**src/rtl/adbg_jsp_apb_host_pkg.sv**
```systemverilog
// Shared constants for the JTAG serial port register set as seen by the APB host.
package adbg_jsp_pkg;

    localparam int JSP_LSR_DR    = 0;
    localparam int JSP_LSR_THRE  = 5;
    localparam int JSP_DATA_ADDR = 32'h0000_0000;
    localparam int JSP_LSR_ADDR  = 32'h0000_0005;

endpackage

```
**src/rtl/adbg_jsp_apb_host_if.sv**
```systemverilog
// APB bus bundle between the JSP host (master) and the JSP register block (slave).
interface adbg_jsp_apb_host_if #(
    parameter int PADDR_SIZE = 8,
    parameter int PDATA_SIZE = 8
);

    logic                  PSEL;
    logic                  PENABLE;
    logic [PADDR_SIZE-1:0] PADDR;
    logic                  PWRITE;
    logic [PDATA_SIZE-1:0] PWDATA;
    logic [PDATA_SIZE-1:0] PRDATA;
    logic                  PREADY;
    logic                  PSLVERR;

    modport master (
        output PSEL, PENABLE, PADDR, PWRITE, PWDATA,
        input  PRDATA, PREADY, PSLVERR
    );

    modport slave (
        input  PSEL, PENABLE, PADDR, PWRITE, PWDATA,
        output PRDATA, PREADY, PSLVERR
    );

endinterface

```
**src/rtl/adbg_jsp_apb_host.sv**
```systemverilog
// APB initiator that polls the JSP LSR and moves bytes between RBR/THR and a
// valid/ready byte-stream interface.
module adbg_jsp_apb_host
    import adbg_jsp_pkg::*;
#(
    parameter int                    PADDR_SIZE = 8,
    parameter int                    PDATA_SIZE = 8,
    parameter logic [PADDR_SIZE-1:0] DATA_ADDR  = PADDR_SIZE'(JSP_DATA_ADDR),
    parameter logic [PADDR_SIZE-1:0] LSR_ADDR   = PADDR_SIZE'(JSP_LSR_ADDR),
    parameter int                    POLL_DLY   = 16
) (
    input  logic                       PCLK,
    input  logic                       PRESETn,
    adbg_jsp_apb_host_if.master        apb,
    input  logic [7:0]                 tx_data_i,
    input  logic                       tx_valid_i,
    output logic                       tx_ready_o,
    output logic [7:0]                 rx_data_o,
    output logic                       rx_valid_o,
    input  logic                       rx_ready_i,
    output logic                       err_o
);

    localparam int                CNT_W      = (POLL_DLY > 1) ? $clog2(POLL_DLY) : 1;
    localparam logic [CNT_W-1:0]  CNT_RELOAD = CNT_W'(POLL_DLY - 1);
    localparam logic [CNT_W-1:0]  CNT_ZERO   = {CNT_W{1'b0}};

    localparam logic [2:0] ST_WAIT  = 3'd0;
    localparam logic [2:0] ST_LSR_S = 3'd1;
    localparam logic [2:0] ST_LSR_A = 3'd2;
    localparam logic [2:0] ST_RD_S  = 3'd3;
    localparam logic [2:0] ST_RD_A  = 3'd4;
    localparam logic [2:0] ST_WR_S  = 3'd5;
    localparam logic [2:0] ST_WR_A  = 3'd6;

    logic [2:0]            state_q,    state_d;
    logic [CNT_W-1:0]      cnt_q,      cnt_d;
    logic                  rr_q,       rr_d;
    logic                  psel_q,     psel_d;
    logic                  penable_q,  penable_d;
    logic [PADDR_SIZE-1:0] paddr_q,    paddr_d;
    logic                  pwrite_q,   pwrite_d;
    logic [PDATA_SIZE-1:0] pwdata_q,   pwdata_d;
    logic [7:0]            rx_data_q,  rx_data_d;
    logic                  rx_valid_q, rx_valid_d;
    logic                  tx_ready_q, tx_ready_d;
    logic                  err_q,      err_d;
    logic                  rx_ok_s,    tx_ok_s;

    // Next-state, bus and stream-side register computation.
    always_comb begin
        state_d    = state_q;
        cnt_d      = cnt_q;
        rr_d       = rr_q;
        rx_data_d  = rx_data_q;
        tx_ready_d = 1'b0;
        err_d      = err_q;
        rx_ok_s    = apb.PRDATA[JSP_LSR_DR]   & ~rx_valid_q;
        tx_ok_s    = apb.PRDATA[JSP_LSR_THRE] & tx_valid_i;

        if (rx_valid_q && rx_ready_i) begin
            rx_valid_d = 1'b0;
        end else begin
            rx_valid_d = rx_valid_q;
        end

        case (state_q)
            ST_WAIT: begin
                if (cnt_q == CNT_ZERO) begin
                    state_d = ST_LSR_S;
                end else begin
                    cnt_d = cnt_q - {{(CNT_W-1){1'b0}}, 1'b1};
                end
            end
            ST_LSR_S: state_d = ST_LSR_A;
            ST_LSR_A: begin
                if (!apb.PREADY) begin
                    state_d = ST_LSR_A;
                end else if (apb.PSLVERR) begin
                    err_d   = 1'b1;
                    state_d = ST_WAIT;
                    cnt_d   = CNT_RELOAD;
                end else if (rx_ok_s && (!tx_ok_s || !rr_q)) begin
                    state_d = ST_RD_S;
                end else if (tx_ok_s) begin
                    state_d = ST_WR_S;
                end else begin
                    state_d = ST_WAIT;
                    cnt_d   = CNT_RELOAD;
                end
            end
            ST_RD_S: state_d = ST_RD_A;
            ST_RD_A: begin
                if (!apb.PREADY) begin
                    state_d = ST_RD_A;
                end else if (apb.PSLVERR) begin
                    err_d   = 1'b1;
                    state_d = ST_WAIT;
                    cnt_d   = CNT_RELOAD;
                end else begin
                    rx_data_d  = apb.PRDATA[7:0];
                    rx_valid_d = 1'b1;
                    rr_d       = ~rr_q;
                    state_d    = ST_LSR_S;
                end
            end
            // A producer that withdrew its byte abandons the write before any access phase.
            ST_WR_S: begin
                if (tx_valid_i) begin
                    state_d = ST_WR_A;
                end else begin
                    state_d = ST_LSR_S;
                end
            end
            ST_WR_A: begin
                if (!apb.PREADY) begin
                    state_d = ST_WR_A;
                end else if (apb.PSLVERR) begin
                    err_d   = 1'b1;
                    state_d = ST_WAIT;
                    cnt_d   = CNT_RELOAD;
                end else begin
                    tx_ready_d = 1'b1;
                    rr_d       = ~rr_q;
                    state_d    = ST_LSR_S;
                end
            end
            default: begin
                state_d = ST_WAIT;
                cnt_d   = CNT_ZERO;
            end
        endcase
    end

    // Bus outputs are derived from the state being entered so they come straight from flops.
    always_comb begin
        psel_d    = psel_q;
        penable_d = penable_q;
        paddr_d   = paddr_q;
        pwrite_d  = pwrite_q;
        pwdata_d  = pwdata_q;
        case (state_d)
            ST_WAIT: begin
                psel_d    = 1'b0;
                penable_d = 1'b0;
                pwrite_d  = 1'b0;
            end
            ST_LSR_S: begin
                psel_d    = 1'b1;
                penable_d = 1'b0;
                paddr_d   = LSR_ADDR;
                pwrite_d  = 1'b0;
            end
            ST_RD_S: begin
                psel_d    = 1'b1;
                penable_d = 1'b0;
                paddr_d   = DATA_ADDR;
                pwrite_d  = 1'b0;
            end
            ST_WR_S: begin
                psel_d    = 1'b1;
                penable_d = 1'b0;
                paddr_d   = DATA_ADDR;
                pwrite_d  = 1'b1;
                pwdata_d  = PDATA_SIZE'(tx_data_i);
            end
            ST_LSR_A, ST_RD_A, ST_WR_A: begin
                psel_d    = 1'b1;
                penable_d = 1'b1;
            end
            default: begin
                psel_d    = 1'b0;
                penable_d = 1'b0;
                pwrite_d  = 1'b0;
            end
        endcase
    end

    // State, poll counter, bus and stream registers.
    always_ff @(posedge PCLK or negedge PRESETn) begin
        if (!PRESETn) begin
            state_q    <= ST_WAIT;
            cnt_q      <= CNT_ZERO;
            rr_q       <= 1'b0;
            psel_q     <= 1'b0;
            penable_q  <= 1'b0;
            paddr_q    <= {PADDR_SIZE{1'b0}};
            pwrite_q   <= 1'b0;
            pwdata_q   <= {PDATA_SIZE{1'b0}};
            rx_data_q  <= 8'h00;
            rx_valid_q <= 1'b0;
            tx_ready_q <= 1'b0;
            err_q      <= 1'b0;
        end else begin
            state_q    <= state_d;
            cnt_q      <= cnt_d;
            rr_q       <= rr_d;
            psel_q     <= psel_d;
            penable_q  <= penable_d;
            paddr_q    <= paddr_d;
            pwrite_q   <= pwrite_d;
            pwdata_q   <= pwdata_d;
            rx_data_q  <= rx_data_d;
            rx_valid_q <= rx_valid_d;
            tx_ready_q <= tx_ready_d;
            err_q      <= err_d;
        end
    end

    assign apb.PSEL    = psel_q;
    assign apb.PENABLE = penable_q;
    assign apb.PADDR   = paddr_q;
    assign apb.PWRITE  = pwrite_q;
    assign apb.PWDATA  = pwdata_q;
    assign tx_ready_o  = tx_ready_q;
    assign rx_data_o   = rx_data_q;
    assign rx_valid_o  = rx_valid_q;
    assign err_o       = err_q;

endmodule
```
**src/flat_wrapper.sv**
```systemverilog
// flat-port wrapper written by rule: the top's interface ports become plain ports
module adbg_jsp_apb_host_flat import adbg_jsp_pkg::*;
#(
    parameter int                    PADDR_SIZE = 8,
    parameter int                    PDATA_SIZE = 8,
    parameter logic [PADDR_SIZE-1:0] DATA_ADDR  = PADDR_SIZE'(JSP_DATA_ADDR),
    parameter logic [PADDR_SIZE-1:0] LSR_ADDR   = PADDR_SIZE'(JSP_LSR_ADDR),
    parameter int                    POLL_DLY   = 16
)
  (PCLK, PRESETn, tx_data_i, tx_valid_i, tx_ready_o, rx_data_o, rx_valid_o, rx_ready_i, err_o, apb_PSEL, apb_PENABLE, apb_PADDR, apb_PWRITE, apb_PWDATA, apb_PRDATA, apb_PREADY, apb_PSLVERR);
  adbg_jsp_apb_host_if #(.PADDR_SIZE(PADDR_SIZE), .PDATA_SIZE(PDATA_SIZE)) apb_i ();
  input  logic PCLK;
  input  logic PRESETn;
  input  logic [7:0] tx_data_i;
  input  logic tx_valid_i;
  output logic tx_ready_o;
  output logic [7:0] rx_data_o;
  output logic rx_valid_o;
  input  logic rx_ready_i;
  output logic err_o;
  output wire logic [$bits(apb_i.PSEL)-1:0] apb_PSEL;
  output wire logic [$bits(apb_i.PENABLE)-1:0] apb_PENABLE;
  output wire logic [$bits(apb_i.PADDR)-1:0] apb_PADDR;
  output wire logic [$bits(apb_i.PWRITE)-1:0] apb_PWRITE;
  output wire logic [$bits(apb_i.PWDATA)-1:0] apb_PWDATA;
  input wire logic [$bits(apb_i.PRDATA)-1:0] apb_PRDATA;
  input wire logic [$bits(apb_i.PREADY)-1:0] apb_PREADY;
  input wire logic [$bits(apb_i.PSLVERR)-1:0] apb_PSLVERR;
  assign apb_PSEL = apb_i.PSEL;
  assign apb_PENABLE = apb_i.PENABLE;
  assign apb_PADDR = apb_i.PADDR;
  assign apb_PWRITE = apb_i.PWRITE;
  assign apb_PWDATA = apb_i.PWDATA;
  assign apb_i.PRDATA = apb_PRDATA;
  assign apb_i.PREADY = apb_PREADY;
  assign apb_i.PSLVERR = apb_PSLVERR;
  adbg_jsp_apb_host #(.PADDR_SIZE(PADDR_SIZE), .PDATA_SIZE(PDATA_SIZE), .DATA_ADDR(DATA_ADDR), .LSR_ADDR(LSR_ADDR), .POLL_DLY(POLL_DLY)) u_core (.PCLK(PCLK), .PRESETn(PRESETn), .apb(apb_i), .tx_data_i(tx_data_i), .tx_valid_i(tx_valid_i), .tx_ready_o(tx_ready_o), .rx_data_o(rx_data_o), .rx_valid_o(rx_valid_o), .rx_ready_i(rx_ready_i), .err_o(err_o));
endmodule
```
**config.mk**
```make
export PLATFORM = ihp-sg13g2
export DESIGN_NAME = adbg_jsp_apb_host_flat
export DESIGN_NICKNAME = d
export VERILOG_FILES = /design/src/rtl/adbg_jsp_apb_host_pkg.sv /design/src/rtl/adbg_jsp_apb_host_if.sv /design/src/rtl/adbg_jsp_apb_host.sv /design/src/flat_wrapper.sv
export SDC_FILE = /design/constraint.sdc
export NUM_CORES = 1
export LEC_CHECK = 0
export BUFFER_PORTS_ARGS = -buffer_cell sg13g2_buf_2
export CAP_MARGIN = 5
export CORE_MARGIN = 17
export CORE_UTILIZATION = 29
export CTS_CLUSTER_DIAMETER = 80
export CTS_CLUSTER_SIZE = 4
export DETAILED_ROUTE_END_ITERATION = 10
export SYNTH_ARGS = -nofsm -noshare
export SYNTH_HDL_FRONTEND = slang
export SYNTH_SLANG_ARGS = --single-unit
```
**constraint.sdc**
```tcl
create_clock -name PCLK -period 1.6 [get_ports PCLK]
set_clock_uncertainty 0.15 [all_clocks]
set_input_delay 0.24 -clock PCLK [delete_from_list [all_inputs] [get_ports PCLK]]
set_output_delay 0.24 -clock PCLK [all_outputs]
set_load 0.02 [all_outputs]
```
==> results.sh, run 1 <==
export IMPL_top_layer="Metal4"
export IMPL_worst_r2r_path_depth=6
export IMPL_cpPeakStageDelay_ps=230
export IMPL_crit_cells=6
export IMPL_cts_setup_buffers=0
export IMPL_cp_end_kind="flip-flop"
export IMPL_worstHoldStart="rx_ready_i"
export IMPL_ir_drop_v=0.004500
export IMPL_synthTopCellsByCount="dfrbpq_1, o21ai_1, mux2_1"
export IMPL_cts_path_max_buffers=2
export IMPL_drt_iter0_drc=57
export IMPL_grt_overflow_total=0
export IMPL_yosys_warnings=1
export IMPL_hold_depth=3
export IMPL_power_frac_comb_pct=27.2
export IMPL_leakagePower_nw=354.1
export IMPL_yosysTopAreaCell="dfrbpq_1"
export IMPL_clkSlewWorstSetupHoldPaths_ps=40
export IMPL_fin_crit_sh_pct=87.65
export IMPL_viasPerCell=5.663
export IMPL_critical_path_max_fanout=8
export IMPL_placed_cell_area_mm2=0.003079
export IMPL_cp_num_buf_inv=3
export IMPL_io_buffers=45
export IMPL_holdWs_ps=58.69
export IMPL_numCtsBuffers=9
export IMPL_ys_seq_elements=31
export IMPL_clkLatencyLatePin_ps=220
export IMPL_antenna_found_initial=0
export IMPL_finalSetupViolations=0
export IMPL_path_cells="buf_2 -> nand2b_1 -> nor4_1 -> buf_1 -> buf_2 -> mux2_1"
export IMPL_slew_violations=0
export IMPL_syn_area_per_cell_um2=19.19
export IMPL_dp_hpwl_mm=4.074
export IMPL_wl_metal4_um=24
export IMPL_r2r_start="u_core.state_q[1]$_DFF_PN0_"
export IMPL_cellPowerDensity_mw_per_mm2=802.7
export IMPL_synth_top_area_share_pct=56.52
export IMPL_worstMarginPinSlew_ps=280.1
export IMPL_fin_ws_ps=197.7
export IMPL_cts_hold_buf=0
export IMPL_total_power_mw=2.581
export IMPL_grt_max_degree=9
export IMPL_drtPass1Iterations=4
export IMPL_fillers=562
export IMPL_wl_metal2_mm=2.638
export IMPL_synth_area_top_cells="dfrbpq_1, mux2_1, o21ai_1"
export IMPL_grt_pass1_wl_mm=8.229
export IMPL_drcViolationCount=0
export IMPL_final_cells=202
export IMPL_start_util_pct=31.01
export IMPL_power_frac_seq_pct=57.8
export IMPL_ys_seq_area_share_pct=56.52
export IMPL_wirelength_mm=5.244
export IMPL_finalCriticalPeriod_ps=1402
export IMPL_place_inst=192
export IMPL_taps=0
export IMPL_drive_above_1_share_pct=28.71
export IMPL_routed_wl_metal3_mm=2.581
export IMPL_p_int_mw=1.912
export IMPL_fmaxAchievable_ghz=0.7131
export IMPL_die_h_um=130.3
export IMPL_place_congestion=0.4974
export IMPL_h_tree_depth=3
export IMPL_synth_cell_type_count=25
export IMPL_final_util_pct=37.10
export IMPL_crit_family="buffers and inverters"
export IMPL_status="finished, final reports clean"
export IMPL_dieArea_mm2=0.01697
export IMPL_slew_headroom_pct=88.83
export IMPL_rsz0062_at_grt="false"
export IMPL_nets=225
export IMPL_cp_start_kind="flip-flop"
export IMPL_cts_repair_resized=0
export IMPL_path_class="flip-flop to flip-flop"
export IMPL_syn_inst=140
export IMPL_swShare_pct=25.92
export IMPL_cts_root_buf="buf_4"
export IMPL_tns_ps=0
export IMPL_crit_path_frequent_cell="buf_2"
export IMPL_pwr_share_clk_pct=15.0
export IMPL_drv_fanout=0
export IMPL_cts_sinks=31
export IMPL_fp_row_count=24
export IMPL_maxCapViolations=0
export IMPL_post_synth_top_count_cell="dfrbpq_1"
export IMPL_crit_start="u_core.state_q[1]$_DFF_PN0_"
export IMPL_antenna_cells=0
export IMPL_ant_nets=0
export IMPL_synth_area_mm2=0.002687
export IMPL_cts_tree="built"
export IMPL_wl_per_cell_um=25.96
export IMPL_design_core_area_mm2=0.008666
export IMPL_vias=1144
export IMPL_grt_pass1_vias=1236
export IMPL_p_sw_mw=0.6688
export IMPL_synth_flop_cell="dfrbpq_1"
export IMPL_syn2layout_area_growth_pct=19.65
export IMPL_cp_arrival_ps=1350
export IMPL_io_pins=52
export IMPL_pre_cts_ws_ps=102.0
export IMPL_hp_class="primary input to flip-flop"
export IMPL_cp_required_ps=1550
export IMPL_cpMaxStageDelayCell="dfrbpq_1"
export IMPL_design_area_mm2=0.003215
export IMPL_fp_dieW_um=130.3
export IMPL_grt_use_total_pct=4.458
export IMPL_hold_viol=0
[cell type report]
type / count / area, um^2 / share of cell area (%)
flip-flops and latches: 31 / 1519 / 47.23
multi-input cells: 91 / 976.1 / 30.36
repair buffers: 58 / 508.0 / 15.80
inverters: 6 / 32.66 / 1.016
clock inverters: 1 / 5.443 / 0.1693
clock buffers: 9 / 130.6 / 4.063
tie cells: 6 / 43.55 / 1.354
[registers in the layout, indices dropped and copies added, names as in the netlist]
signal and count:
u_core.apb.PADDR 1, u_core.tx_ready_o 1, u_core.apb.PSEL 1, u_core.state_q 3, u_core.apb.PWRITE 1, u_core.rx_valid_o 1, u_core.err_o 1, u_core.rx_data_o 8
u_core.rr_q 1, u_core.apb.PENABLE 1, u_core.cnt_q 4, u_core.apb.PWDATA 8
[cell families (layout without fill, tap and decap cells)]
logic type / count (synthesis) / count (layout) / synth area share [%]
flip-flops: 31 / 31 / 56.52
XOR/XNOR: 1 / 1 / 0.5402
AND/OR/NAND/NOR: 48 / 48 / 15.26
other: 1 / 6 / 0.2701
AO/OA/AOI/OAI: 26 / 26 / 9.721
multiplexers: 16 / 16 / 10.80
buffers and inverters: 17 / 74 / 6.887
[power groups by stage]
stage / sequential, mW / clock, mW / combinational [mW]
floorplan: 1.58 / 0 / 0.409
global placement: 1.50 / 0 / 0.703
detailed placement: 1.50 / 0 / 0.708
CTS: 1.50 / 0.405 / 0.712
global route: 1.52 / 0.435 / 0.778
finish: 1.49 / 0.388 / 0.702
[worst paths after layout]
| check | slack (ps) | end |
|---|---|---|
| max | 200 | u_core.apb.PWDATA[3]$_DFFE_PN0P_ |
| min | 60 | u_core.rx_valid_o$_DFF_PN0_ |
| max reg2reg | 200 | u_core.apb.PWDATA[3]$_DFFE_PN0P_ |
| min reg2reg | 140 | u_core.err_o$_DFFE_PN0P_ |
| max in group asynchronous | 900 | u_core.rx_valid_o$_DFF_PN0_ |
| min in group asynchronous | 110 | u_core.cnt_q[0]$_DFFE_PN0P_ |
[cells in the final DEF (no fill, tap or decap), drive strengths merged]
cell,Yosys,final
mux2,16,16
and3,1,1
a22oi,2,2
nor2,15,15
a21oi,2,2
a21o,3,3
inv,6,7
tielo,1,6
and2,3,3
a221oi,2,2
nand2,6,6
buf,11,67
nand2b,9,9
nand3,6,6
dfrbpq,31,31
nor2b,3,3
nand4,1,1
o21ai,17,17
nor3,2,2
xnor2,1,1
nor4,2,2
[routing by layer]
| metal | global-route usage, % | vias to the layer above |
|---|---|---|
| Metal5 | 0 | - |
| Metal1 | - | 618 |
| Metal3 | 7.863 | 10 |
| Metal4 | 0 | 0 |
| Metal2 | 10.22 | 516 |
[worst min-delay path: stages]
cell	delay, ps
buf_2	50
nand2b_1	60
o21ai_1	40
No activity file was read; power rests on OpenSTA's default activity.
==> inputs of run 2 (changes only) <==
clock period = 1.2 ns   (was 1.6 ns; I/O delays follow)
==> run 2 against run 1 <==
Effect of this change: the run now ends with negative setup slack unresolved; flip-flop and latch count unchanged; sequential power is 34% higher; clock-buffer cell count unchanged; critical path depth rose by 2; largest power group unchanged; highest routed layer unchanged.
==> results.sh, run 2 (synthesized netlist as in run 1, its figures left out) <==
export IMPL_wirelength_mm=5.858
export IMPL_antenna_found_initial=0
export IMPL_viasPerCell=5.315
export IMPL_cp_required_ps=1150
export IMPL_start_util_pct=31.01
export IMPL_cp_arrival_ps=1180
export IMPL_wl_per_cell_um=23.62
export IMPL_syn2layout_area_growth_pct=41.80
export IMPL_dieArea_mm2=0.01697
export IMPL_fp_dieW_um=130.3
export IMPL_status="finished, violations left"
export IMPL_final_util_pct=43.97
export IMPL_grt_pass1_wl_mm=9.122
export IMPL_cp_start_kind="flip-flop"
export IMPL_cts_root_buf="buf_4"
export IMPL_cts_path_max_buffers=2
export IMPL_drv_fanout=0
export IMPL_routed_wl_metal3_mm=2.754
export IMPL_placed_cell_area_mm2=0.003324
export IMPL_clkLatencyLatePin_ps=220
export IMPL_clkSlewWorstSetupHoldPaths_ps=40
export IMPL_drt_iter0_drc=58
export IMPL_design_core_area_mm2=0.008666
export IMPL_hold_viol=0
export IMPL_finalCriticalPeriod_ps=1238
export IMPL_place_congestion=0.4987
export IMPL_drive_above_1_share_pct=29.84
export IMPL_drcViolationCount=0
export IMPL_io_buffers=45
export IMPL_leakagePower_nw=327.4
export IMPL_worstMarginPinSlew_ps=214.6
export IMPL_io_pins=52
export IMPL_ir_drop_v=0.008513
export IMPL_crit_path_frequent_cell="o21ai_1"
export IMPL_ant_nets=0
export IMPL_holdWs_ps=23.24
export IMPL_design_area_mm2=0.003810
export IMPL_wl_metal2_mm=3.070
export IMPL_taps=0
export IMPL_grt_overflow_total=0
export IMPL_fin_crit_sh_pct=103.1
export IMPL_finalSetupViolations=11
export IMPL_slew_headroom_pct=91.44
export IMPL_cts_sinks=31
export IMPL_final_common_cell="buf_2"
export IMPL_path_class="flip-flop to flip-flop"
export IMPL_rsz0062_at_grt="true"
export IMPL_fin_ws_ps=-37.58
export IMPL_grt_max_degree=9
export IMPL_violations="negative setup slack"
export IMPL_drtPass1Iterations=4
export IMPL_cellPowerDensity_mw_per_mm2=969.5
export IMPL_vias=1318
export IMPL_antenna_cells=0
export IMPL_path_cells="buf_1 -> nor4_2 -> and2_1 -> a221oi_1 -> o21ai_1 -> buf_2 -> o21ai_1 -> nand2_1"
export IMPL_nets=271
export IMPL_cpMaxStageDelayCell="dfrbpq_2"
export IMPL_cp_end_kind="flip-flop"
export IMPL_cts_tree="built"
export IMPL_hp_class="primary input to flip-flop"
export IMPL_wl_metal4_um=34
export IMPL_fp_row_count=24
export IMPL_slew_violations=0
export IMPL_fmaxAchievable_ghz=0.8080
export IMPL_critical_path_max_fanout=6
export IMPL_final_cell_mix="buf_2, buf_1, dfrbpq_1"
export IMPL_maxCapViolations=0
export IMPL_numCtsBuffers=9
export IMPL_dp_hpwl_mm=4.391
export IMPL_h_tree_depth=3
export IMPL_cpPeakStageDelay_ps=220
export IMPL_grt_use_total_pct=4.912
export IMPL_die_h_um=130.3
export IMPL_grt_pass1_vias=1420
[run 2: cell types whose count changed in the layout (fill, tap and decap cells not counted)]
| cell | delta |
|---|---|
| and2_1 | -1 |
| buf_8 | +5 |
| nor4_1 | -2 |
| dlygate4sd3_1 | +15 |
| dfrbpq_1 | -3 |
| and2_2 | +1 |
| buf_2 | +4 |
| nor3_1 | -1 |
| nor4_2 | +2 |
| dfrbpq_2 | +3 |
| buf_1 | +22 |
| nor3_2 | +1 |
[run 2: where the power goes]
| part | switching (mW) | internal [mW] |
|---|---|---|
| Clock | 0.246 | 0.276 |
| Combinational | 0.617 | 0.569 |
| Sequential | 0.116 | 1.87 |
[run 2: area by class of cell]
type	count	area [um^2]
multi-input combinational	91	1007
timing repair buffer	104	1067
inverter	6	32.66
clock inverter	1	5.443
fill	530	4855
clock buffer	9	130.6
tie	6	43.55
sequential	31	1524
[run 2: what timing repair did]
action / in CTS / in global routing
setup endpoints to repair: 12 / 22
setup buffers: 1 / 4
gates resized for setup: 3 / 8
hold endpoints to repair: 13 / 2
pin swaps: 7 / 5
hold buffers: 13 / 2
[run 2: per-layer routing]
layer	global-route usage, %	part of all wire, %	vias to the layer above
Metal1	-	-	713
Metal2	11.54	52	591
Metal3	8.458	47	14
Metal4	0	0.58	0
Metal5	0	0	-
[run 2: critical path, delay by kind of cell, from the launching register on]
family	cells	cell delay (ps)
compound gates	3	310
flops	1	220
buf+inv	2	220
simple gates	3	220
[run 2: final timing paths]
path                                               endpoint  depth (start not counted)                         from  slack [ps]
min                        u_core.apb.PWDATA[6]$_DFFE_PN0P_                          2                 tx_data_i[6]          20
max reg2reg                     u_core.cnt_q[3]$_DFFE_PN0P_                          8  u_core.state_q[1]$_DFF_PN0_         -40
min in group asynchronous       u_core.state_q[2]$_DFF_PN0_                          1                      PRESETn          40
min reg2reg                        u_core.err_o$_DFFE_PN0P_                          1     u_core.err_o$_DFFE_PN0P_         130
max                             u_core.cnt_q[3]$_DFFE_PN0P_                          8  u_core.state_q[1]$_DFF_PN0_         -40
max in group asynchronous  u_core.apb.PWDATA[6]$_DFFE_PN0P_                          2                      PRESETn         570
[run 2: per-stage QoR]
stage          worst slack (ps)  power (mW)  setup TNS, ps  cells
6_report                 -37.58       3.694         -132.1    248
5_1_grt                  -138.0       3.918          -1456    248
4_1_cts                  -15.31       3.645         -33.38    242
3_5_place_dp             -98.54       3.064         -277.6    218
3_3_place_gp             -70.65       3.047         -190.2    218
2_1_floorplan            0.6614       2.648              0    145
==> inputs of run 3 (changes only) <==
GPL_TIMING_DRIVEN = 0   (was default)
HOLD_SLACK_MARGIN = 0.12   (was default)
PLACE_DENSITY_LB_ADDON = 0.1   (was default)
==> run 3 against run 2 <==
Effect of this change: the run still ends with negative setup slack unresolved; sequential share of layout area down 1.9 points; clock-buffer cell count unchanged; hold slack better by 110 ps; via count down 0.68%; global-route usage up 0.17 points; critical path depth up 1; total power increased by 1.1%; worst setup slack lost 45 ps; wire length increased by 1.0%; largest cell class unchanged; register-to-register slack got worse by 50 ps.
==> results.sh, run 3 (synthesized netlist as in run 1, its figures left out) <==
export IMPL_dp_hpwl_mm=4.169
export IMPL_viasPerCell=5.365
export IMPL_hp_class="flip-flop to flip-flop"
export IMPL_grt_max_degree=9
export IMPL_dieArea_mm2=0.01697
export IMPL_start_util_pct=31.01
export IMPL_ir_drop_v=0.007608
export IMPL_place_inst=199
export IMPL_finalCriticalPeriod_ps=1283
export IMPL_leakagePower_nw=324.0
export IMPL_drive_above_1_share_pct=32.38
export IMPL_drcViolationCount=0
export IMPL_worstMarginPinSlew_ps=245.5
export IMPL_final_common_cell="buf_2"
export IMPL_crit_start="u_core.state_q[2]$_DFF_PN0_"
export IMPL_final_cells=244
export IMPL_hold_viol=0
export IMPL_antenna_cells=0
export IMPL_worstHoldStart="u_core.err_o$_DFFE_PN0P_"
export IMPL_fp_dieW_um=130.3
export IMPL_final_util_pct=46.15
export IMPL_fp_row_count=24
export IMPL_cts_root_buf="buf_4"
export IMPL_r2r_start="u_core.state_q[2]$_DFF_PN0_"
export IMPL_r2r_end="u_core.cnt_q[2]$_DFFE_PN0P_"
export IMPL_wl_metal2_mm=3.116
export IMPL_clkLatencyLatePin_ps=220
export IMPL_status="finished, violations left"
export IMPL_io_buffers=45
export IMPL_fin_crit_sh_pct=106.9
export IMPL_worst_r2r_path_depth=9
export IMPL_syn2layout_area_growth_pct=48.82
export IMPL_cp_end_kind="flip-flop"
export IMPL_cts_path_max_buffers=2
export IMPL_maxCapViolations=0
export IMPL_routed_wl_metal3_mm=2.636
export IMPL_wirelength_mm=5.919
export IMPL_cts_sinks=31
export IMPL_grt_pass1_wl_mm=9.432
export IMPL_grt_pass1_vias=1432
export IMPL_io_pins=52
export IMPL_numCtsBuffers=9
export IMPL_drtPass1Iterations=4
export IMPL_violations="negative setup slack"
export IMPL_place_congestion=0.5083
export IMPL_final_cell_mix="buf_2, dfrbpq_1, dlygate4sd3_1"
export IMPL_placed_cell_area_mm2=0.003197
export IMPL_design_area_mm2=0.003999
export IMPL_rsz0062_at_grt="true"
export IMPL_tns_ps=-729.6
export IMPL_wl_metal4_um=167
export IMPL_fin_ws_ps=-82.79
export IMPL_path_class="flip-flop to flip-flop"
export IMPL_finalSetupViolations=14
export IMPL_cellPowerDensity_mw_per_mm2=934.2
export IMPL_drt_iter0_drc=44
export IMPL_vias=1309
export IMPL_cp_start_kind="flip-flop"
export IMPL_hold_depth=1
export IMPL_worstHoldEndpoint="u_core.err_o$_DFFE_PN0P_"
export IMPL_slew_violations=0
export IMPL_ant_nets=0
export IMPL_design_core_area_mm2=0.008666
export IMPL_grt_use_total_pct=5.077
export IMPL_die_h_um=130.3
export IMPL_grt_overflow_total=0
export IMPL_drv_fanout=0
export IMPL_slew_headroom_pct=90.21
export IMPL_cp_required_ps=1150
export IMPL_fmaxAchievable_ghz=0.7796
export IMPL_clkSlewWorstSetupHoldPaths_ps=40
export IMPL_taps=0
export IMPL_total_power_mw=3.736
export IMPL_cts_tree="built"
export IMPL_critical_path_max_fanout=6
export IMPL_cp_arrival_ps=1230
export IMPL_rrSetupSlack_ps=-80
export IMPL_nets=267
export IMPL_antenna_found_initial=0
export IMPL_wl_per_cell_um=24.26
export IMPL_h_tree_depth=3
[run 3: worst max-delay path by stage]
stage                                       endpoint  slack [ps]  cells after the start
floorplan                u_core.cnt_q[2]$_DFFE_PN0P_         0.7                      7
global placement     u_core.rx_data_o[6]$_DFFE_PN0P_        -170                      6
detailed placement  u_core.apb.PWDATA[3]$_DFFE_PN0P_        -380                      7
CTS                      u_core.cnt_q[2]$_DFFE_PN0P_         -60                      9
global route             u_core.cnt_q[2]$_DFFE_PN0P_        -170                      9
finish                   u_core.cnt_q[2]$_DFFE_PN0P_         -80                      9
[run 3: power by group]
group,total (mW),switching (mW),internal (mW)
clock network,0.518,0.242,0.276
logic,1.23,0.606,0.622
registers,1.99,0.120,1.87
total,3.74,0.968,2.77
[run 3: final cells by class]
cell class	count	area, um^2
plain buffers	11	152.4
multi-input cells	91	1023
inverters	6	32.66
tie cells	6	43.55
clock buffers	9	130.6
repair buffers	89	1087
fillers	513	4667
clock inverters	1	5.443
flip-flops and latches	31	1524
[run 3: metal layers]
metal	global-route usage, %	vias up	share of wire [%]
Metal5	0	-	0
Metal4	0	0	2.8
Metal3	7.740	30	45
Metal2	13.26	574	53
Metal1	-	705	-
[run 3: critical path, cell delays in order (launching register included)]
cell and delay [ps]:
dfrbpq_2 210, buf_16 80, buf_16 60, nand2b_2 90, nor2_2 30, a221oi_1 180
o21ai_1 80, buf_4 100, o21ai_1 100, nand3_1 80
[run 3: timing repair]
action / in CTS / in global routing
hold endpoints to repair: 21 / 3
hold buffers: 22 / 1
pin swaps: 7 / 4
endpoints found under the setup margin: 26 / 22
setup buffers: 10 / 2
resized for setup: 25 / 3
[run 3: stage by stage]
| stage | setup WS [ps] | hold slack, ps |
|---|---|---|
| 2_1_floorplan | 0.6614 | 122.3 |
| 3_3_place_gp | -174.6 | 127.1 |
| 3_5_place_dp | -378.2 | 128.2 |
| 4_1_cts | -64.93 | 120.0 |
| 5_1_grt | -166.4 | 154.1 |
| 6_report | -82.79 | 136.0 |
